`src/rtl/stack_1r1w_pkg.sv`:
```
// Shared definitions for the 1R1W banked stack controller: default geometry
// and the controller state encoding.
package stack_1r1w_pkg;

    localparam int DEF_WIDTH      = 32;
    localparam int DEF_NUMADDR    = 1024;
    localparam int DEF_BITADDR    = 10;
    localparam int DEF_NUMWBNK    = 4;
    localparam int DEF_BITWBNK    = 2;
    localparam int DEF_NUMWROW    = 256;
    localparam int DEF_BITWROW    = 8;
    localparam int DEF_SRAM_DELAY = 2;
    localparam int DEF_FLOPOUT    = 0;

    typedef enum logic {
        ST_INIT = 1'b0,
        ST_RUN  = 1'b1
    } ctrl_state_t;

endpackage

```
`src/rtl/bank_addr_map.sv`:
```
// Splits a logical address into a bank index and a row within that bank.
// Uses true mod/div so bank counts that are not a power of two still work.
module bank_addr_map
    import stack_1r1w_pkg::*;
#(
    parameter int BITADDR = DEF_BITADDR,
    parameter int NUMWBNK = DEF_NUMWBNK,
    parameter int BITWBNK = DEF_BITWBNK,
    parameter int BITWROW = DEF_BITWROW
) (
    input  logic [BITADDR-1:0] addr,
    output logic [BITWBNK-1:0] bank,
    output logic [BITWROW-1:0] row
);

    assign bank = BITWBNK'(addr % NUMWBNK);
    assign row  = BITWROW'(addr / NUMWBNK);

endmodule

```
`src/rtl/stack_1r1w_bank_ctrl.sv`:
```
// Banked 1R1W memory controller: zero-fills every bank after reset, then
// steers one read and one write per cycle to the owning bank.
module stack_1r1w_bank_ctrl
    import stack_1r1w_pkg::*;
#(
    parameter int WIDTH      = DEF_WIDTH,
    parameter int NUMADDR    = DEF_NUMADDR,
    parameter int BITADDR    = DEF_BITADDR,
    parameter int NUMWBNK    = DEF_NUMWBNK,
    parameter int BITWBNK    = DEF_BITWBNK,
    parameter int NUMWROW    = DEF_NUMWROW,
    parameter int BITWROW    = DEF_BITWROW,
    parameter int SRAM_DELAY = DEF_SRAM_DELAY,
    parameter int FLOPOUT    = DEF_FLOPOUT
) (
    input  logic                       clk,
    input  logic                       rst,
    input  logic                       write,
    input  logic [BITADDR-1:0]         wr_adr,
    input  logic [WIDTH-1:0]           bw,
    input  logic [WIDTH-1:0]           din,
    input  logic                       read,
    input  logic [BITADDR-1:0]         rd_adr,
    output logic                       ready,
    output logic                       rd_vld,
    output logic [WIDTH-1:0]           rd_dout,
    output logic                       err,
    output logic [NUMWBNK-1:0]         mem_write,
    output logic [NUMWBNK*BITWROW-1:0] mem_wr_adr,
    output logic [NUMWBNK*WIDTH-1:0]   mem_bw,
    output logic [NUMWBNK*WIDTH-1:0]   mem_din,
    output logic [NUMWBNK-1:0]         mem_read,
    output logic [NUMWBNK*BITWROW-1:0] mem_rd_adr,
    input  logic [NUMWBNK*WIDTH-1:0]   mem_rd_dout
);

    localparam logic [BITADDR:0]   ADDR_LIMIT = (BITADDR+1)'(NUMADDR);
    localparam logic [BITWROW-1:0] LAST_ROW   = BITWROW'(NUMWROW - 1);

    ctrl_state_t        state, state_next;
    logic [BITWROW-1:0] init_row, init_row_next;

    logic [BITWBNK-1:0] wr_bank, rd_bank;
    logic [BITWROW-1:0] wr_row, rd_row;
    logic               running, wr_bad, rd_bad, wr_go, rd_go;

    bank_addr_map #(
        .BITADDR(BITADDR), .NUMWBNK(NUMWBNK), .BITWBNK(BITWBNK), .BITWROW(BITWROW)
    ) u_wr_map (
        .addr(wr_adr), .bank(wr_bank), .row(wr_row)
    );

    bank_addr_map #(
        .BITADDR(BITADDR), .NUMWBNK(NUMWBNK), .BITWBNK(BITWBNK), .BITWROW(BITWROW)
    ) u_rd_map (
        .addr(rd_adr), .bank(rd_bank), .row(rd_row)
    );

    always_ff @(posedge clk) begin
        if (rst) begin
            state    <= ST_INIT;
            init_row <= '0;
        end else begin
            state    <= state_next;
            init_row <= init_row_next;
        end
    end

    always_comb begin
        state_next    = state;
        init_row_next = init_row;
        if (state == ST_INIT) begin
            init_row_next = init_row + 1'b1;
            if (init_row == LAST_ROW) begin
                state_next = ST_RUN;
            end
        end
    end

    // Requests only count in RUN and never while reset is held.
    assign running = (state == ST_RUN) && !rst;
    assign wr_bad  = {1'b0, wr_adr} >= ADDR_LIMIT;
    assign rd_bad  = {1'b0, rd_adr} >= ADDR_LIMIT;
    assign wr_go   = running && write && !wr_bad;
    assign rd_go   = running && read && !rd_bad;
    assign err     = running && ((write && wr_bad) || (read && rd_bad));
    assign ready   = running;

    always_comb begin
        mem_write  = '0;
        mem_wr_adr = '0;
        mem_bw     = '0;
        mem_din    = '0;
        mem_read   = '0;
        mem_rd_adr = '0;
        if (!rst && state == ST_INIT) begin
            mem_write = '1;
            mem_bw    = '1;
            for (int b = 0; b < NUMWBNK; b++) begin
                mem_wr_adr[b*BITWROW +: BITWROW] = init_row;
            end
        end else begin
            if (wr_go) begin
                mem_write[wr_bank]                   = 1'b1;
                mem_wr_adr[wr_bank*BITWROW +: BITWROW] = wr_row;
                mem_bw[wr_bank*WIDTH +: WIDTH]       = bw;
                mem_din[wr_bank*WIDTH +: WIDTH]      = din;
            end
            if (rd_go) begin
                mem_read[rd_bank]                      = 1'b1;
                mem_rd_adr[rd_bank*BITWROW +: BITWROW] = rd_row;
            end
        end
    end

    // The bank tag travels with the valid so the returning slice can be picked.
    logic [SRAM_DELAY-1:0] vld_pipe;
    logic [BITWBNK-1:0]    bank_pipe [SRAM_DELAY];
    logic                  sram_vld;
    logic [BITWBNK-1:0]    sram_bank;
    logic [WIDTH-1:0]      sram_data;

    always_ff @(posedge clk) begin
        if (rst) begin
            vld_pipe <= '0;
        end else begin
            vld_pipe[0] <= rd_go;
            for (int i = 1; i < SRAM_DELAY; i++) begin
                vld_pipe[i] <= vld_pipe[i-1];
            end
        end
    end

    always_ff @(posedge clk) begin
        bank_pipe[0] <= rd_bank;
        for (int i = 1; i < SRAM_DELAY; i++) begin
            bank_pipe[i] <= bank_pipe[i-1];
        end
    end

    assign sram_vld  = vld_pipe[SRAM_DELAY-1] && !rst;
    assign sram_bank = bank_pipe[SRAM_DELAY-1];
    assign sram_data = sram_vld ? mem_rd_dout[sram_bank*WIDTH +: WIDTH] : '0;

    generate
        if (FLOPOUT != 0) begin : g_flopout
            always_ff @(posedge clk) begin
                if (rst) begin
                    rd_vld  <= 1'b0;
                    rd_dout <= '0;
                end else begin
                    rd_vld  <= sram_vld;
                    rd_dout <= sram_data;
                end
            end
        end else begin : g_direct
            assign rd_vld  = sram_vld;
            assign rd_dout = sram_data;
        end
    endgenerate

endmodule

```
`config.mk`:
```
export PLATFORM = ihp-sg13g2
export DESIGN_NAME = stack_1r1w_bank_ctrl
export DESIGN_NICKNAME = d
export VERILOG_FILES = /design/src/rtl/stack_1r1w_pkg.sv /design/src/rtl/bank_addr_map.sv /design/src/rtl/stack_1r1w_bank_ctrl.sv
export SDC_FILE = /design/constraint.sdc
export NUM_CORES = 1
export LEC_CHECK = 0
export ABC_AREA = 1
export BUFFER_PORTS_ARGS = -buffer_cell sg13g2_buf_1
export CAP_MARGIN = 20
export CORE_AREA = 20 20 177 180
export DETAILED_ROUTE_END_ITERATION = 12
export DIE_AREA = 0 0 197 200
export GPL_TIMING_DRIVEN = 0
export PLACE_DENSITY_LB_ADDON = 0.15
export SYNTH_ARGS = -nofsm -noshare
export SYNTH_HDL_FRONTEND = slang
export SYNTH_SLANG_ARGS = --single-unit
```
`constraint.sdc`:
```
create_clock -name clk -period 1.9 [get_ports clk]
set_clock_uncertainty 0.2 [all_clocks]
set_input_delay 0.285 -clock clk [delete_from_list [all_inputs] [get_ports clk]]
set_output_delay 0.285 -clock clk [all_outputs]
set_load 0.05 [all_outputs]
```
==> impl_metrics.yaml, run 1 <==
outcome:
  outcome: "complete, no violations"
route:
  drc: 0
  wl_per_cell_um: 31.7
  ant_nets: 0
  drtPass1Iterations: 5
  drt_iter0_drc: 532
  vias: 8086
  wl_um: 46800
  drt-vias-per-instance: 5.48
timing:
  layout_setup_ws_ps: 13.0
  min_period_ps: 1890
  setup-violations-final: 0
  hold_violations: 0
  rsz0062_at_grt: "yes"
  finalCritPeriodShare: 0.993
  maxSlewViolCount: 0
  drv_fanout: 0
  fmax_mhz: 530
  max-slew-margin-rel: 0.892
  worst_pin_slew_ps: 271
run:
  cap_violations: 0
final_layout:
  antennaDiodeCount: 0
  finalInstanceArea_um2: 14900
  final_nets: 1692
  layout_common_cells: "buf_1 (366), buf_2 (201), o21ai_1 (192), nor2_1 (149), inv_1 (126)"
  drive_above_1_share: 0.279
  synthToLayoutAreaGrowth_pct: 90.1
  instances_no_fill: 1475
  final_common_cell: "buf_1"
floorplan:
  ios: 579
  die_area_um2: 39400
  core.rowCount: 41
  die_w_um: 197
  initial_core_util: 0.323
  nWellTaps: 0
  die_h_um: 200
  coreArea_um2: 24300
pwr:
  peakVddDrop_uv: 1930
  p_leak_nw: 718
  powerDensity_nw_per_um2: 105
grt:
  gr-total-overflow: 0
  grt_pass1_wl_um: 61500
  first_global_vias: 7403
  grt_max_degree: 9
  track_usage: 0.141
  antenna_found_initial: 0
worst_setup_path:
  crit_top_cell: "buf_16"
  worstPathRequired_ps: 1410
  worstSetupPathType: "primary input to output port"
  worstPathArrival_ps: 1400
  end_kind: "output port"
  critPathSlowestCell: "buf_4"
  cp_cell_sequence: "buf_16 > buf_16 > nor2_2 > nand2_2 > nor2b_2 > nand2_2 > buf_8 > buf_16 > buf_8 > buf_2 > nor2_1 > buf_4"
  critPathMaxStageDelay_ps: 170
  start_kind: "primary input"
  path_max_fanout: 8
place:
  dp_cells: 1457
  port_buffers: 576
  dp_slack_ps: -499
  placed_area_um2: 12700
  hpwl_um: 38900
  gp_congestion: 0.703
cts:
  root_buffer: "buf_8"
  insertion_delay_ps: 140
  cts.path.max_buffers: 2
  htree_levels: 2
  numCtsBuffers: 5
  clk_pin_slew_ps: 20
  cts_tree: "built"
  numClockSinks: 15
min_path:
  hp-class: "register to register"
synth:
  ys_seq_elements: 15
  synth_cell_types: 24
  synth_warnings: 1
  avgSynthCellArea_um2: 9.88
  syn-cell-area_um2: 7830
  synth_seq_area_share: 0.0939
  syn_inst: 792
-- kinds of logic after synthesis --
kind of cell,share of synthesized area
AO/OA/AOI/OAI,0.300
buffers and inverters,0.279
flip-flops,0.0939
other,0.00185
AND/OR/NAND/NOR,0.325
-- timing repair --
item	4_1_cts	5_1_grt
endpoints found under the hold margin	2	0
setup buffers	1	9
pin swaps	2	17
hold buffers	2	0
gates resized for setup	293	227
endpoints found under the setup margin	304	292
-- routing by layer --
metal | global-route usage | routed length (µm) | vias up
Metal1 | - | - | 3860
Metal2 | 0.341 | 22500 | 3775
Metal3 | 0.235 | 21500 | 445
Metal4 | 0.000801 | 2800 | 6
Metal5 | 0 | 13 | -
-- area by class of cell --
type	instances	area (µm²)
repair buffers	663	6740
clock buffers	5	118
flip-flops and latches	15	737
multi-input cells	575	4980
inverters	128	706
fillers	1398	9380
clock inverters	1	5.44
tie cells	16	116
plain buffers	72	1480
-- synth_stat cells, drive strengths merged --
cell type / instances / area (µm²)
o21ai: 192 / 1740
nor2: 172 / 1260
inv: 128 / 706
buf: 72 / 1480
a21oi: 67 / 608
nand2b: 64 / 581
nand3: 34 / 308
nand2: 33 / 276
dfrbpq: 15 / 735
nor2b: 6 / 58.1
nor3: 5 / 45.4
and2: 1 / 9.07
nand4: 1 / 10.9
tiehi: 1 / 7.26
tielo: 1 / 7.26
-- worst max-delay path, delay by kind of cell --
family / cells / cell delay, ps
simple gates: 5 / 420
buf+inv: 7 / 690
-- power by group --
group          internal [mW]  switching [mW]
clock network          0.195          0.0906
registers              0.435         0.00294
logic                  0.277           0.567
-- sequential cells by signal, summed over array words and instances (netlist names) --
| register | flops |
|---|---|
| bank_pipe | 4 |
| init_row | 8 |
| vld_pipe | 2 |
| state | 1 |
-- through the flow --
stage                     setup TNS, ps  total power [mW]  hold slack, ps  utilization
after floorplan                       0             0.933           -16.4            -
after global placement                0              1.17           -13.7        0.499
after detailed placement         -98090              1.19           -11.7        0.522
after CTS                             0              1.53            53.4        0.559
after global routing               -978              1.64            61.8        0.613
final                                 0              1.57            53.1        0.613
-- worst paths after layout --
path,from,end,slack (ps),depth (start not counted)
max,rst,mem_din[116],10,12
min reg2reg,vld_pipe[0],vld_pipe[1],50,1
max reg2reg,init_row[0],init_row[7],850,6
min,vld_pipe[0],vld_pipe[1],50,1
Note: power is estimated with default switching activity, not from simulation.
==> run 2: changes to the inputs <==
--- a/config.mk
+++ b/config.mk
@@ -5,14 +5,15 @@
 export SDC_FILE = /design/constraint.sdc
 export NUM_CORES = 1
 export LEC_CHECK = 0
-export ABC_AREA = 1
+export ABC_AREA = 0
 export BUFFER_PORTS_ARGS = -buffer_cell sg13g2_buf_1
 export CAP_MARGIN = 20
-export CORE_AREA = 20 20 177 180
+export CORE_AREA = 20 20 178 181
 export DETAILED_ROUTE_END_ITERATION = 12
-export DIE_AREA = 0 0 197 200
+export DIE_AREA = 0 0 198 201
 export GPL_TIMING_DRIVEN = 0
 export PLACE_DENSITY_LB_ADDON = 0.15
+export SKIP_CTS_REPAIR_TIMING = 1
 export SYNTH_ARGS = -nofsm -noshare
 export SYNTH_HDL_FRONTEND = slang
 export SYNTH_SLANG_ARGS = --single-unit
==> run 2 against run 1 <==
  * The run now ends with hold timing unresolved
  * Highest routed layer is now Metal4
  * First-iteration DRC count fell by 48%
  * Critical path depth fell by 3
  * Routed wire length fell by 20%
==> impl_metrics.yaml, run 2 <==
outcome:
  outcome: "finished with violations"
  violations: "hold timing"
synth:
  synth_seq_area_share: 0.107
  synth_top_area_frac: 0.262
  synth_warnings: 1
  yosysMostFrequentCell: "and2_1"
  syn_inst: 566
  yosys-top-cells-area: "and2_1 (26%), mux4_1 (18%), nor2_1 (14%)"
  synthTopCellsByCount: "and2_1 (199), nor2_1 (134), a21o_1 (35), nor3_1 (35), mux4_1 (32)"
  synth_cell_types: 30
  synth_top_area_cell: "and2_1"
  avgSynthCellArea_um2: 12.2
  ys.flop_type: "dfrbpq_1"
  ys_seq_elements: 15
  syn-cell-area_um2: 6890
timing:
  maxSlewViolCount: 0
  hold_violations: 1
  max-slew-margin-rel: 0.896
  finalCritPeriodShare: 0.971
  whs_ps: -9.05
  fin_setup_tns_ps: 0
  fmax_mhz: 542
  worst_pin_slew_ps: 260
  layout_setup_ws_ps: 54.3
  setup-violations-final: 0
  drv_fanout: 0
  min_period_ps: 1850
cts:
  numClockSinks: 15
  htree_levels: 2
  clk_pin_slew_ps: 30
  cts.path.max_buffers: 2
  root_buffer: "buf_8"
  numCtsBuffers: 5
  cts_tree: "built"
  insertion_delay_ps: 140
route:
  vias: 6147
  drc: 0
  drtPass1Iterations: 4
  ant_nets: 0
  drt-vias-per-instance: 5.05
  wl_um: 37600
  wl_per_cell_um: 30.9
  drt_iter0_drc: 274
floorplan:
  ios: 579
  die_w_um: 198
  coreArea_um2: 24400
  die_area_um2: 39800
  die_h_um: 201
  nWellTaps: 0
  core.rowCount: 41
  initial_core_util: 0.283
final_layout:
  drive_above_1_share: 0.260
  top_register: "init_row"
  final_nets: 1435
  largest_reg_flops: 8
  final_common_cell: "buf_1"
  layout_common_cells: "buf_1 (389), buf_2 (246), and2_1 (198), nor2_1 (134)"
  nFillCells: 1570
  top_regs: "init_row: 8 flops, bank_pipe: 4 flops, vld_pipe: 2 flops"
  antennaDiodeCount: 0
  finalCoreUtilization: 0.510
  synthToLayoutAreaGrowth_pct: 80.6
grt:
  gr-total-overflow: 0
  grt_pass1_wl_um: 50400
  antenna_found_initial: 0
  first_global_vias: 6112
  track_usage: 0.115
  grt_max_degree: 9
worst_setup_path:
  critPathSlowestCell: "buf_1"
  worstPathArrival_ps: 1360
  worstSetupPathType: "register to output port"
  end_kind: "output port"
  start_kind: "register"
  critPathMaxStageDelay_ps: 220
  path_max_fanout: 8
  worstPathRequired_ps: 1410
  crit_top_cell: "buf_8"
  cp_cell_sequence: "buf_8 > buf_4 > nand2b_2 > nor3_2 > buf_8 > buf_8 > buf_2 > and2_1 > buf_1"
run:
  cap_violations: 0
pwr:
  p_sw_frac: 0.422
  peakVddDrop_uv: 1910
  power.switching_mw: 0.677
  p_comb_frac: 0.545
  p_clk_frac: 0.181
  p_seq_frac: 0.274
  powerDensity_nw_per_um2: 129
  p_leak_nw: 821
  p_int_mw: 0.927
place:
  port_buffers: 575
  gp_congestion: 0.665
  hpwl_um: 33400
  dp_slack_ps: -139
min_path:
  hp-class: "register to register"
[run 2: changes by cell type after synthesis, sizes merged, moves of 32 or more]
cell,before,now
nor2,172,137
mux4,0,32
o21ai,192,4
a21oi,67,5
inv,128,10
nand3,34,2
a21o,0,35
nand2b,64,3
nor3,5,41
and2,1,199
[run 2: power groups by stage]
stage          logic [mW]  clock network (mW)  registers [mW]
6_report            0.874               0.290           0.440
5_1_grt             0.929               0.317           0.441
4_1_cts             0.844               0.300           0.440
3_5_place_dp        0.840                   0           0.444
3_3_place_gp        0.824                   0           0.443
2_1_floorplan       0.557                   0           0.442
[run 2: metrics by stage]
step	cell area [µm²]	power, mW	instances
floorplan	7000	0.999	580
global placement	11200	1.27	1155
detailed placement	11500	1.28	1207
CTS	11700	1.58	1213
global route	12400	1.69	1218
finish	12400	1.60	1218
[run 2: final timing paths]
| check | end | start | slack, ps | cells after the start |
|---|---|---|---|---|
| setup / recovery | mem_din[8] | state | 50 | 9 |
| hold / removal | bank_pipe[0][3] | bank_pipe[0][1] | -9 | 0 |
| setup reg to reg | init_row[5] | state | 750 | 6 |
| hold reg to reg | bank_pipe[0][3] | bank_pipe[0][1] | -9 | 0 |
[run 2: layout make-up]
cell class	instances	area (µm²)	share of cell area
Inverter	10	54.4	0.00437
Buffer	58	804	0.0646
Tie cell	16	116	0.00933
Sequential cell	15	735	0.0590
Timing Repair Buffer	632	5330	0.428
Clock buffer	5	118	0.00947
Clock inverter	1	5.44	0.000437
Multi-Input combinational cell	481	5290	0.425
[run 2: worst max-delay path, delay by kind of cell (launching register included)]
family                 cells  cell delay [ps]
buffers and inverters      6              700
DFF                        1              200
and+or+nand+nor            3              320
[run 2: cell families (layout without fill, tap and decap cells)]
logic type | count (synthesis) | count (layout) | share of synthesized area
compound gates | 44 | 44 | 0.0771
xor+xnor | 2 | 2 | 0.00421
buf+inv | 68 | 706 | 0.124
flops | 15 | 15 | 0.107
mux | 33 | 33 | 0.179
other cells | 2 | 16 | 0.00211
simple gates | 402 | 402 | 0.506
[run 2: routing by layer]
layer   track usage  wire (µm)
Metal2        0.281      19400
Metal3        0.190      17200
Metal4      0.00137        994
Metal5            0          0
==> run 3: changes to the inputs <==
--- a/config.mk
+++ b/config.mk
@@ -12,6 +12,7 @@
 export DETAILED_ROUTE_END_ITERATION = 12
 export DIE_AREA = 0 0 198 201
 export GPL_TIMING_DRIVEN = 0
+export HOLD_SLACK_MARGIN = 0.05
 export PLACE_DENSITY_LB_ADDON = 0.15
 export SKIP_CTS_REPAIR_TIMING = 1
 export SYNTH_ARGS = -nofsm -noshare
==> run 3 against run 2 <==
  * The flow now finishes without violations
  * Largest cell class unchanged
  * Power grew 0.21%
  * Sequential share of layout area is essentially flat
  * First-iteration DRC count shrank 1.5%
  * Clock power is essentially flat
==> impl_metrics.yaml, run 3 (same netlist as run 2, synthesis figures left out) <==
worst_setup_path:
  worstPathRequired_ps: 1410
  critPathMaxStageDelay_ps: 220
  rr_worst_depth: 6
  crit_top_cell: "buf_8"
  path_max_fanout: 8
  worstSetupPathType: "register to output port"
  start_kind: "register"
  end_kind: "output port"
  critPathSlowestCell: "buf_1"
  cp_cell_sequence: "buf_8 > buf_4 > nand2b_2 > nor3_2 > buf_8 > buf_8 > buf_2 > and2_1 > buf_1"
  worstPathArrival_ps: 1360
route:
  vias: 6135
  ant_nets: 0
  drtPass1Iterations: 4
  route.metal4.wl_um: 933
  drc: 0
  drt_iter0_drc: 270
  drt-vias-per-instance: 5.03
  wl_per_cell_um: 30.9
  wl_metal2_um: 19500
  wl_um: 37700
  dr_wl_metal3_um: 17200
cts:
  cts.path.max_buffers: 2
  htree_levels: 2
  numClockSinks: 15
  clk_pin_slew_ps: 30
  insertion_delay_ps: 140
  cts_tree: "built"
  root_buffer: "buf_8"
  numCtsBuffers: 5
timing:
  fin_setup_tns_ps: 0
  whs_ps: 55.6
  finalCritPeriodShare: 0.972
  worst_pin_slew_ps: 260
  hold_violations: 0
  setup-violations-final: 0
  drv_fanout: 0
  layout_setup_ws_ps: 52.7
  min_period_ps: 1850
  maxSlewViolCount: 0
  fmax_mhz: 541
  max-slew-margin-rel: 0.896
floorplan:
  coreArea_um2: 24400
  initial_core_util: 0.283
  ios: 579
  die_w_um: 198
  core.rowCount: 41
  die_h_um: 201
  nWellTaps: 0
  die_area_um2: 39800
grt:
  antenna_found_initial: 0
  track_usage: 0.115
  gr-total-overflow: 0
  grt_use_metal3: 0.190
  grtUsagemetal4: 0.00137
  grt_pass1_wl_um: 50400
  first_global_vias: 6112
  grt_util_metal2: 0.281
  grt-busiest-layer: "Metal2"
  grt_max_degree: 9
pwr:
  peakVddDrop_uv: 1910
  powerDensity_nw_per_um2: 129
  fin_total_pwr_mw: 1.61
  p_leak_nw: 820
place:
  gp_congestion: 0.665
  dp_cells: 1207
  hpwl_um: 33400
  dp_slack_ps: -139
  placed_area_um2: 11500
  port_buffers: 575
outcome:
  outcome: "complete, no violations"
final_layout:
  largest_reg_flops: 8
  top_register: "init_row"
  finalCoreUtilization: 0.511
  top_regs: "init_row: 8 flops, bank_pipe: 4 flops, vld_pipe: 2 flops"
  instances_no_fill: 1219
  antennaDiodeCount: 0
  synthToLayoutAreaGrowth_pct: 80.8
  layout_common_cells: "buf_1 (389), buf_2 (246), and2_1 (198), nor2_1 (134)"
  nFillCells: 1570
  final_common_cell: "buf_1"
  final_nets: 1436
  finalInstanceArea_um2: 12500
  drive_above_1_share: 0.260
min_path:
  min_path_cells: 1
  hp-class: "register to register"
run:
  cap_violations: 0
-- run 3: cell count changes in the layout (fill, tap and decap cells not counted), sizes merged --
cell,before,now
dlygate4sd3,1,2
-- run 3: path summary, 6_finish.rpt --
| check | startpoint | slack (ps) | end |
|---|---|---|---|
| hold reg to reg | vld_pipe[0] | 60 | vld_pipe[1] |
| hold / removal | vld_pipe[0] | 60 | vld_pipe[1] |
| setup reg to reg | state | 750 | init_row[5] |
| setup / recovery | state | 50 | mem_din[8] |
-- run 3: final cells by class --
type | instances | area (µm²) | share of cell area
inverter | 10 | 54.4 | 0.00437
clock buffer | 5 | 118 | 0.00946
buffer | 58 | 804 | 0.0645
multi-input combinational | 481 | 5290 | 0.424
timing repair buffer | 633 | 5340 | 0.429
sequential | 15 | 735 | 0.0590
clock inverter | 1 | 5.44 | 0.000437
tie | 16 | 116 | 0.00932
-- run 3: routing by layer --
| layer | share of wire | up-vias |
|---|---|---|
| Metal1 | - | 3177 |
| Metal2 | 0.52 | 2811 |
| Metal3 | 0.46 | 147 |
| Metal4 | 0.025 | 0 |
| Metal5 | 0 | - |
-- run 3: critical path, delay by kind of cell (launching register included) --
| kind | cells | cell delay (ps) |
|---|---|---|
| simple gates | 3 | 320 |
| buf+inv | 6 | 710 |
| flops | 1 | 200 |
-- run 3: report_power, final --
group	switching [mW]	internal (mW)	total, mW
Combinational	0.578	0.298	0.876
Clock	0.0960	0.195	0.291
Sequential	0.00450	0.436	0.440
